--- src/rtl/rv_mem_arbiter.sv ---
// Two-requester arbiter/sequencer for the shared instruction/data memory.
// One transaction at a time, fixed memory latency, round-robin on ties.
module rv_mem_arbiter #(
    parameter int ADDR_W  = 6,
    parameter int DATA_W  = 64,
    parameter int MEM_LAT = 1
) (
    input  logic              clk,
    input  logic              reset_n,
    input  logic              if_req,
    input  logic [ADDR_W-1:0] if_addr,
    output logic              if_gnt,
    output logic              if_rvalid,
    output logic [DATA_W-1:0] if_rdata,
    input  logic              ls_req,
    input  logic              ls_we,
    input  logic [ADDR_W-1:0] ls_addr,
    input  logic [DATA_W-1:0] ls_wdata,
    output logic              ls_gnt,
    output logic              ls_rvalid,
    output logic [DATA_W-1:0] ls_rdata,
    output logic              mem_en,
    output logic              mem_we,
    output logic [ADDR_W-1:0] mem_addr,
    output logic [DATA_W-1:0] mem_wdata,
    input  logic [DATA_W-1:0] mem_rdata,
    output logic              busy
);

    typedef enum logic [1:0] {IDLE, ACCESS, WAIT, RESP} state_t;

    localparam logic [2:0] LAT_LAST = 3'(MEM_LAT - 1);

    state_t     state;
    logic       last_ls;
    logic       cur_ls;
    logic       cur_we;
    logic [2:0] lat_cnt;
    logic       pick_ls;

    // On a tie the requester that did not own the previous grant wins.
    always_comb begin
        pick_ls = ls_req && !(if_req && last_ls);
    end

    always_ff @(posedge clk or negedge reset_n) begin
        if (!reset_n) begin
            state     <= IDLE;
            last_ls   <= 1'b1;
            cur_ls    <= 1'b0;
            cur_we    <= 1'b0;
            lat_cnt   <= 3'd0;
            if_gnt    <= 1'b0;
            if_rvalid <= 1'b0;
            if_rdata  <= '0;
            ls_gnt    <= 1'b0;
            ls_rvalid <= 1'b0;
            ls_rdata  <= '0;
            mem_en    <= 1'b0;
            mem_we    <= 1'b0;
            mem_addr  <= '0;
            mem_wdata <= '0;
            busy      <= 1'b0;
        end else begin
            if_gnt    <= 1'b0;
            ls_gnt    <= 1'b0;
            if_rvalid <= 1'b0;
            ls_rvalid <= 1'b0;
            mem_en    <= 1'b0;
            mem_we    <= 1'b0;
            mem_addr  <= '0;
            mem_wdata <= '0;
            case (state)
                IDLE: begin
                    busy <= if_req || ls_req;
                    if (if_req || ls_req) begin
                        cur_ls    <= pick_ls;
                        last_ls   <= pick_ls;
                        cur_we    <= pick_ls && ls_we;
                        if_gnt    <= !pick_ls;
                        ls_gnt    <= pick_ls;
                        mem_en    <= 1'b1;
                        mem_we    <= pick_ls && ls_we;
                        mem_addr  <= pick_ls ? ls_addr : if_addr;
                        mem_wdata <= pick_ls ? ls_wdata : '0;
                        state     <= ACCESS;
                    end
                end
                ACCESS: begin
                    lat_cnt <= 3'd1;
                    state   <= (MEM_LAT > 1) ? WAIT : RESP;
                end
                WAIT: begin
                    lat_cnt <= lat_cnt + 3'd1;
                    if (lat_cnt == LAT_LAST) begin
                        state <= RESP;
                    end
                end
                RESP: begin
                    // mem_rdata is valid this cycle; the response shows one cycle later.
                    if (cur_ls) begin
                        ls_rvalid <= 1'b1;
                        ls_rdata  <= cur_we ? '0 : mem_rdata;
                    end else begin
                        if_rvalid <= 1'b1;
                        if_rdata  <= mem_rdata;
                    end
                    state <= IDLE;
                end
                default: state <= IDLE;
            endcase
        end
    end

endmodule
--- config.mk ---
export PLATFORM = ihp-sg13g2
export DESIGN_NAME = rv_mem_arbiter
export DESIGN_NICKNAME = d
export VERILOG_FILES = /design/src/rtl/rv_mem_arbiter.sv
export SDC_FILE = /design/constraint.sdc
export NUM_CORES = 1
export LEC_CHECK = 0
export BUFFER_PORTS_ARGS = -buffer_cell sg13g2_buf_2
export CORE_MARGIN = 20
export CORE_UTILIZATION = 38
export DETAILED_ROUTE_END_ITERATION = 6
export MAX_ROUTING_LAYER = Metal4
export PLACE_DENSITY_LB_ADDON = 0.3
export RECOVER_POWER = 50
export SKIP_LAST_GASP = 1
export SLEW_MARGIN = 20
export SYNTH_ARGS = -nofsm -noshare
export SYNTH_HDL_FRONTEND = slang
export SYNTH_SLANG_ARGS = --single-unit
--- constraint.sdc ---
create_clock -name clk -period 2.85 [get_ports clk]
set_input_delay 0.57 -clock clk [delete_from_list [all_inputs] [get_ports clk]]
set_output_delay 0.57 -clock clk [all_outputs]
set_load 0.005 [all_outputs]
==> results.ini, run 1 <==
[outcome]
status = completed

[cts]
cts_tree = done
h-tree-depth = 2
clk_latency_ns = 0.30
cts_setup_buffers = 0
hold_buffers = 0
cts-root-buf = buf_8
cts_resized = 0
cts_sinks = 213
clockBufferDepth = 3
clk_pin_slew_ns = 0.03
numCtsBuffers = 32

[critical_path]
start_kind = flop
critPathKind = reg -> reg
reg2reg_slack_ns = 1.13
r2r_end = mem_wdata[38]
path_delay_family = simple AND/OR/NAND/NOR gates
worstPathRequired_ns = 3.02
cp_max_fo = 8
slowest_delay_ns = 0.36
worst_path_most_repeated_cell = buf_1
worstSetupEndpointType = flop
r2r-start = state[1]
path_cells = buf_1 > nor2_1 > nand3_1 > inv_4 > buf_2 > buf_1 > buf_1 > and2_1
r2r_cells = 8
critPathArrivalTime_ns = 1.90
critPathSlowestCell = nand3_1
path_buf_inv = 5

[timing]
fin_tns_setup_ns = 0
drv_fanout = 0
slew_headroom_pct = 81.20
fmax_ghz = 0.5811
setup_viol = 0
period_share_pct = 60.39
worst_slew_pin_slew_ns = 0.4715
finClkSkew_ns = 0.01802
period_minus_slack_ns = 1.721
final_hold_viol_count = 0
final_max_slew_viol_count = 0
rsz0062_at_grt = false

[power]
leakage_nw = 1295
ir_drop_uv = 5690
pwr_density_cell_mw_per_mm2 = 547.7

[cells_and_area]
instances_no_fill = 1064
fin_util_pct = 50.56
drive_gt1_share_pct = 22.56
fillers = 2167
fin_area_mm2 = 0.01918
nets = 1209
areaGrowthSynthToFinish_pct = 29.69
n_antenna_cell = 0

[drt]
metal2_length_mm = 15.73
drt_iter0_drc = 193
routed-wl-metal4_um = 146
metal3_length_mm = 18.55
drt_pass1_iterations = 4
drc = 0
ant_nets = 0
routed_wl_mm = 34.43
vias_per_cell = 5.356
vias = 5699
wire_per_inst_um = 32.36

[global_route]
top_usage_layer = Metal2
grt_use_total_pct = 10.77
grt_util_metal2_pct = 16.04
grt_overflow = 0
grt_start_max_net_pins = 9
grt_pass1_wl_mm = 49.38
grt_pass1_vias = 6462
global_route.usage.metal3_pct = 15.07
use_metal4_pct = 0.04675
antenna_found_initial = 0

[synthesis]
synth_compound_area_share_pct = 5.004
synth_top_area_share_pct = 70.55
syn_inst = 632
syn-mean-instance-area_um2 = 23.40
yosysWarnings = 1
ys_ff_latch = 213
yosysUniqueCellTypes = 26
synthMuxAreaShare_pct = 7.851
ys_seq_area_share_pct = 70.55
synth_ff_type = dfrbpq_1
synth_commonest_cells = 213 x dfrbpq_1, 130 x nand2_1, 73 x o21ai_1, 65 x and2_1, 64 x mux2_1
syn-cell-area_mm2 = 0.01479
synth-simple-area-share_pct = 11.96
yosys.cell_count.top_type = dfrbpq_1
synth-xor-area-share_pct = 0.1963
synth_nets = 777
synth_area_leader_cell = dfrbpq_1
synth_comb_area_leader = simple AND/OR/NAND/NOR gates
synth.area.top_cells = dfrbpq_1 71%, mux2_1 7.9%, nand2_1 6.4%

[worst_hold_path]
worstHoldPathCells = 2
worstHoldStart = ls_rdata[18]
whs_endpoint = ls_rdata[18]
hp-class = reg -> reg

[job]
maxCapViolations = 0

[placed_design]
hpwl_mm = 28.63
placed_cells_incl_taps = 1030
finalWeightedCongestion = 0.7994
dpl_cell_area_mm2 = 0.01806
port_buffers = 349

[die]
die_w_um = 237.3
die_y_um = 237.3
pin_count = 350
core_area_mm2 = 0.03794
dieArea_mm2 = 0.05631
start_util_pct = 38.99
rows = 51
nWellTaps = 0

## how the worst max path moves through the flow
stage | endpoint | depth (start not counted) | startpoint | slack [ns]
2_1_floorplan | mem_wdata[10] | 8 | if_req | 1.60
3_3_place_gp | mem_wdata[26] | 8 | if_req | 1.11
3_5_place_dp | mem_wdata[38] | 8 | if_req | 1.07
4_1_cts | mem_wdata[38] | 8 | state[1] | 1.23
5_1_grt | mem_wdata[31] | 8 | state[1] | 0.94
6_report | mem_wdata[38] | 8 | state[1] | 1.13
## sequential cells by signal, indices dropped and copies added (netlist names)
register / cells
mem_en: 1
if_rdata: 64
mem_we: 1
last_ls: 1
cur_ls: 1
if_rvalid: 1
mem_wdata: 64
cur_we: 1
lat_cnt: 3
ls_gnt: 1
ls_rvalid: 1
busy: 1
if_gnt: 1
ls_rdata: 64
mem_addr: 6
state: 2
## metrics by stage
stage	power (mW)	setup slack (ns)	hold slack [ns]
2_1_floorplan	7.115	1.602	0.2696
3_3_place_gp	8.282	1.108	0.2708
3_5_place_dp	8.316	1.073	0.2761
4_1_cts	10.73	1.230	0.2833
5_1_grt	10.98	0.9391	0.2988
6_report	10.51	1.129	0.2771
## worst reg2reg max path, stage delays in order (launching register included)
cell	delay [ns]
dfrbpq_1	0.22
buf_1	0.14
nor2_1	0.22
nand3_1	0.36
inv_4	0.10
buf_2	0.13
buf_1	0.15
buf_1	0.17
and2_1	0.12
## placed cells by master (no fill, tap or decap), drive strengths merged
master,instances
nand3,3
or4,1
nor3,2
a21o,3
nand3b,2
nand2b,3
nor2,2
nand2,130
a21oi,2
xor2,2
inv,14
nand4,7
nor2b,1
buf,474
a22oi,2
mux2,64
and2,65
dfrbpq,213
o21ai,73
and3,1
## area by class of cell
cell class / count / area (µm²) / area share (%)
Timing Repair Buffer: 440 / 3565 / 18.59
Clock buffer: 34 / 1412 / 7.359
Inverter: 14 / 81.65 / 0.4257
Sequential cell: 213 / 10430 / 54.40
Multi-Input combinational cell: 363 / 3689 / 19.23
## where the power goes
part	internal [mW]	switching (mW)	total (mW)
registers	5.55	0.335	5.88
logic	1.11	1.11	2.22
clock network	1.57	0.828	2.40
total	8.23	2.27	10.5
## logic make-up (layout without fill, tap and decap cells)
logic type | count (synthesis) | in the layout
AND/OR/NAND/NOR | 217 | 217
flip-flops | 213 | 213
buffers and inverters | 56 | 488
XOR/XNOR | 2 | 2
multiplexers | 64 | 64
AO/OA/AOI/OAI | 80 | 80
## routing by layer
layer,share of wire (%),vias to the layer above
Metal1,-,3111
Metal2,46,2566
Metal3,54,22
Metal4,0.42,0
Metal5,0,-
No activity file was read; power rests on OpenSTA's default activity.
==> run 2, diff against run 1 <==
Clock period 2.85 ns to 1.7 ns, I/O delays scaled along.
==> results.ini, run 2 (synthesized netlist as in run 1, its figures left out) <==
[cells_and_area]
final_cell_mix = 266 x buf_2, 213 x dfrbpq_1, 184 x buf_1
top_regs = if_rdata (64), ls_rdata (64), mem_wdata (64)
n_antenna_cell = 0  ; unchanged
areaGrowthSynthToFinish_pct = 31.04
drive_gt1_share_pct = 28.09  ; +5.5 points
final_common_cell = buf_2
nets = 1220  ; +0.91%

[power]
ir_drop_uv = 14030  ; +150%
total_power_mw = 17.82  ; +70%
pwr_density_cell_mw_per_mm2 = 919.6  ; +68%
intPower_mw = 13.95  ; +70%
leakage_nw = 1300  ; +0.42%
power_switching_mw = 3.869  ; +70%
seqPwrFrac_pct = 55.5  ; -0.5 points
p_sw_share_pct = 21.71  ; +0.070 points
combPwrFrac_pct = 21.9  ; +0.8 points
power_frac_clock_pct = 22.6  ; -0.3 points

[critical_path]
start_kind = flop
cp_max_fo = 8  ; unchanged
critPathKind = reg -> reg
worstSetupEndpointType = flop
worstPathRequired_ns = 1.88  ; -1.14 ns
critPathArrivalTime_ns = 1.54  ; -0.36 ns

[cts]
h-tree-depth = 2  ; unchanged
cts-root-buf = buf_8
cts_sinks = 213  ; unchanged
clk_latency_ns = 0.30  ; about the same
hold_buffers = 0  ; unchanged
cts_setup_buffers = 0  ; unchanged
clk_pin_slew_ns = 0.03  ; about the same
cts_resized = 0  ; unchanged
cts_tree = done
clockBufferDepth = 3  ; unchanged
numCtsBuffers = 32  ; unchanged

[timing]
finClkSkew_ns = 0.008963  ; -0.009056 ns
drv_fanout = 0  ; unchanged
holdWs_ns = 0.1901  ; -0.08701 ns
period_minus_slack_ns = 1.369  ; -0.3524 ns
period_share_pct = 80.50  ; +20 points
final_hold_viol_count = 0  ; unchanged
final_max_slew_viol_count = 0  ; unchanged
rsz0062_at_grt = false
fin_tns_setup_ns = 0  ; unchanged
setup_viol = 0  ; unchanged
worst_slew_pin_slew_ns = 0.2473  ; -0.2242 ns
fmax_ghz = 0.7307  ; +26%
slew_headroom_pct = 90.14  ; +8.9 points

[drt]
routed-wl-metal4_um = 201  ; +38%
vias_per_cell = 5.360  ; about the same
routed_wl_mm = 35.23  ; +2.3%
metal3_length_mm = 18.84  ; +1.5%
drc = 0  ; unchanged
drt_pass1_iterations = 4  ; unchanged
drt_iter0_drc = 181  ; -6.2%
metal2_length_mm = 16.19  ; +3.0%
wire_per_inst_um = 32.77  ; +1.3%
ant_nets = 0  ; unchanged
vias = 5762  ; +1.1%

[outcome]
status = completed

[job]
maxCapViolations = 0  ; unchanged

[placed_design]
hpwl_mm = 29.16  ; +1.9%
port_buffers = 349  ; unchanged
finalWeightedCongestion = 0.7996  ; about the same

[die]
pin_count = 350  ; unchanged
core_area_mm2 = 0.03794  ; unchanged
start_util_pct = 38.99  ; unchanged
die_w_um = 237.3  ; unchanged
dieArea_mm2 = 0.05631  ; unchanged
rows = 51  ; unchanged
nWellTaps = 0  ; unchanged
die_y_um = 237.3  ; unchanged

[global_route]
grt_start_max_net_pins = 9  ; unchanged
grt_overflow = 0  ; unchanged
grt_pass1_vias = 6560  ; +1.5%
antenna_found_initial = 0  ; unchanged
grt_use_total_pct = 11.15  ; +0.38 points
grt_pass1_wl_mm = 50.95  ; +3.2%

[worst_hold_path]
hp-class = in -> reg

==> run 2: cell count changes in the layout (fill, tap and decap cells not counted), sizes merged <==
cell | previous run | this run
buf | 474 | 485
==> run 2: per-stage QoR <==
stage | setup slack, ns | area (µm²) | util, % | std cells
finish | 0.3314 | 19380 | 51.09 | 1075
global placement | 0.4563 | 18190 | 47.94 | 1041
CTS | 0.4575 | 19600 | 51.66 | 1075
floorplan | 0.6815 | 14790 | - | 632
detailed placement | 0.4332 | 18190 | 47.94 | 1041
global route | 0.2009 | 19380 | 51.09 | 1075
==> run 2: final cells by class <==
type	count	area, µm²
Fill cell	2101	18560
Sequential cell	213	10430
Timing Repair Buffer	451	3763
Multi-Input combinational cell	363	3696
Clock buffer	34	1412
Inverter	14	76.20
==> run 2: per-layer routing <==
metal | up-vias | track usage (%) | part of all wire, %
Metal2 | 2598 | 17.03 | 46
Metal1 | 3137 | - | -
Metal3 | 27 | 15.32 | 53
Metal4 | 0 | 0 | 0.57
Metal5 | - | - | 0
==> run 2: worst paths after layout <==
path	startpoint	cells after the start	end	slack (ns)
setup / recovery	state[1]	6	mem_wdata[4]	0.33
max in group asynchronous	reset_n	4	if_rvalid	0.64
hold / removal	ls_wdata[29]	2	mem_wdata[29]	0.19
min in group asynchronous	reset_n	2	mem_wdata[54]	0.44
hold reg to reg	ls_rdata[29]	2	ls_rdata[29]	0.28
setup reg to reg	state[1]	6	mem_wdata[4]	0.33
==> run 2: power by group through the flow <==
stage                     sequential, mW  combinational (mW)  clock, mW
after floorplan                     9.85                2.08          0
after detailed placement            9.95                4.07          0
after global routing                10.0                4.37       4.25
after CTS                           9.91                4.08       4.07
after global placement              9.92                4.03          0
final                               9.89                3.91       4.02
==> run 2: worst max-delay path, stage by stage (launching register included) <==
cell      delay, ns
dfrbpq_1       0.22
nor2_1         0.20
nand3_1        0.14
inv_1          0.18
buf_1          0.20
buf_1          0.18
and2_1         0.13
==> run 3, diff against run 2 <==
Clock period 1.7 ns to 1.4 ns, I/O delays scaled along.
==> results.ini, run 3 (synthesized netlist as in run 1, its figures left out) <==
[timing]
slew_headroom_pct = 87.70  ; -2.4 points
fmax_ghz = 0.8294  ; +14%
holdWs_ns = 0.1290  ; -0.06102 ns
drv_fanout = 0  ; unchanged
finClkSkew_ns = 0.01055  ; +0.001583 ns
final_hold_viol_count = 0  ; unchanged
period_share_pct = 86.12  ; +5.6 points
period_minus_slack_ns = 1.206  ; -0.1629 ns
rsz0062_at_grt = false
fin_tns_setup_ns = 0  ; unchanged
setup_viol = 0  ; unchanged
final_max_slew_viol_count = 0  ; unchanged
worst_slew_pin_slew_ns = 0.3083  ; +0.06101 ns

[die]
dieArea_mm2 = 0.05631  ; unchanged
die_y_um = 237.3  ; unchanged
rows = 51  ; unchanged
pin_count = 350  ; unchanged
start_util_pct = 38.99  ; unchanged
die_w_um = 237.3  ; unchanged
core_area_mm2 = 0.03794  ; unchanged
nWellTaps = 0  ; unchanged

[critical_path]
path_cells = nor2_1 > nand3_1 > inv_4 > buf_1 > buf_1 > and2_1
endpoint = mem_wdata[14]
start_kind = flop
reg2reg_slack_ns = 0.19  ; -0.14 ns
r2r-start = state[1]
slowest_delay_ns = 0.20  ; -0.02 ns
critPathKind = reg -> reg
critPathSlowestCell = dfrbpq_1
r2r_end = mem_wdata[14]
cp_max_fo = 8  ; unchanged
worstPathRequired_ns = 1.57  ; -0.31 ns
worstSetupEndpointType = flop
crit_path_start = state[1]
r2r_cells = 6  ; unchanged
critPathArrivalTime_ns = 1.38  ; -0.16 ns
worst_path_most_repeated_cell = buf_1

[cells_and_area]
areaGrowthSynthToFinish_pct = 31.93
fin_util_pct = 51.43  ; +0.35 points
regArea_mm2 = 0.01043  ; unchanged
drive_gt1_share_pct = 28.94  ; +0.85 points
fillers = 2104  ; +0.14%
nets = 1223  ; +0.25%
final_common_cell = buf_2
final_cell_mix = 267 x buf_2, 213 x dfrbpq_1, 178 x buf_1
top_regs = if_rdata (64), ls_rdata (64), mem_wdata (64)
n_antenna_cell = 0  ; unchanged
multiInputGateArea_mm2 = 0.003696  ; unchanged
fin_area_mm2 = 0.01951  ; +0.68%

[cts]
clockBufferDepth = 3  ; unchanged
cts_resized = 0  ; unchanged
numCtsBuffers = 32  ; unchanged
cts_sinks = 213  ; unchanged
cts_setup_buffers = 0  ; unchanged
cts_tree = done
hold_buffers = 0  ; unchanged
clk_latency_ns = 0.30  ; about the same
clk_pin_slew_ns = 0.03  ; about the same
cts-root-buf = buf_8
h-tree-depth = 2  ; unchanged

[placed_design]
port_buffers = 349  ; unchanged
finalWeightedCongestion = 0.7969  ; -0.34%
dpl_cell_area_mm2 = 0.01836  ; +0.92%
hpwl_mm = 29.04  ; -0.39%

[worst_hold_path]
worstHoldPathCells = 2  ; unchanged
worstHoldStart = ls_wdata[38]
hp-class = in -> reg

[drt]
ant_nets = 0  ; unchanged
vias = 5847  ; +1.5%
metal3_length_mm = 18.80  ; -0.23%
metal2_length_mm = 16.21  ; +0.12%
drc = 0  ; unchanged
vias_per_cell = 5.424  ; +1.2%
wire_per_inst_um = 32.74  ; about the same
drt_pass1_iterations = 4  ; unchanged
routed_wl_mm = 35.30  ; +0.18%
routed-wl-metal4_um = 288  ; +43%
drt_iter0_drc = 235  ; +30%

[power]
pwr_density_cell_mw_per_mm2 = 1115  ; +21%
total_power_mw = 21.75  ; +22%
leakage_nw = 1293  ; -0.56%
ir_drop_uv = 38520  ; +170%

[global_route]
grt_overflow = 0  ; unchanged
antenna_found_initial = 0  ; unchanged
grt_pass1_wl_mm = 50.73  ; -0.42%
grt_pass1_vias = 6566  ; +0.091%
grt_use_total_pct = 11.08  ; -0.074 points
grt_start_max_net_pins = 9  ; unchanged

[job]
maxCapViolations = 0  ; unchanged

[outcome]
status = completed

## run 3: how the worst min path moves through the flow
stage,to,slack [ns]
2_1_floorplan,ls_rdata[62],0.27
3_3_place_gp,ls_rdata[14],0.27
3_5_place_dp,ls_rdata[13],0.28
4_1_cts,mem_wdata[36],0.10
5_1_grt,mem_wdata[36],0.09
6_report,mem_wdata[38],0.13
## run 3: area by class of cell
type	instances	area share, %
inverters	14	0.4184
repair buffers	454	19.93
flip-flops and latches	213	53.47
clock buffers	34	7.234
multi-input cells	363	18.94
## run 3: per-stage QoR
step / worst slack (ns) / std cells
global route: 0.07402 / 1078
floorplan: 0.4415 / 632
global placement: 0.2750 / 1043
CTS: 0.1743 / 1078
detailed placement: 0.1882 / 1044
finish: 0.1943 / 1078
## run 3: critical path: cells and delay by family, from the launching register on
family	cells	cell delay, ns
simple gates	3	0.51
flops	1	0.20
buf+inv	3	0.38
## run 3: per-layer routing
layer | GRT usage, % | share of wire, %
Metal2 | 16.81 | 46
Metal3 | 15.23 | 53
Metal4 | 0.09350 | 0.82
Metal5 | - | 0
## run 3: power breakdown
group / total, mW / internal [mW] / switching [mW]
logic: 4.86 / 2.56 / 2.30
clock network: 4.89 / 3.20 / 1.69
registers: 12.0 / 11.3 / 0.695
total: 21.7 / 17.1 / 4.69
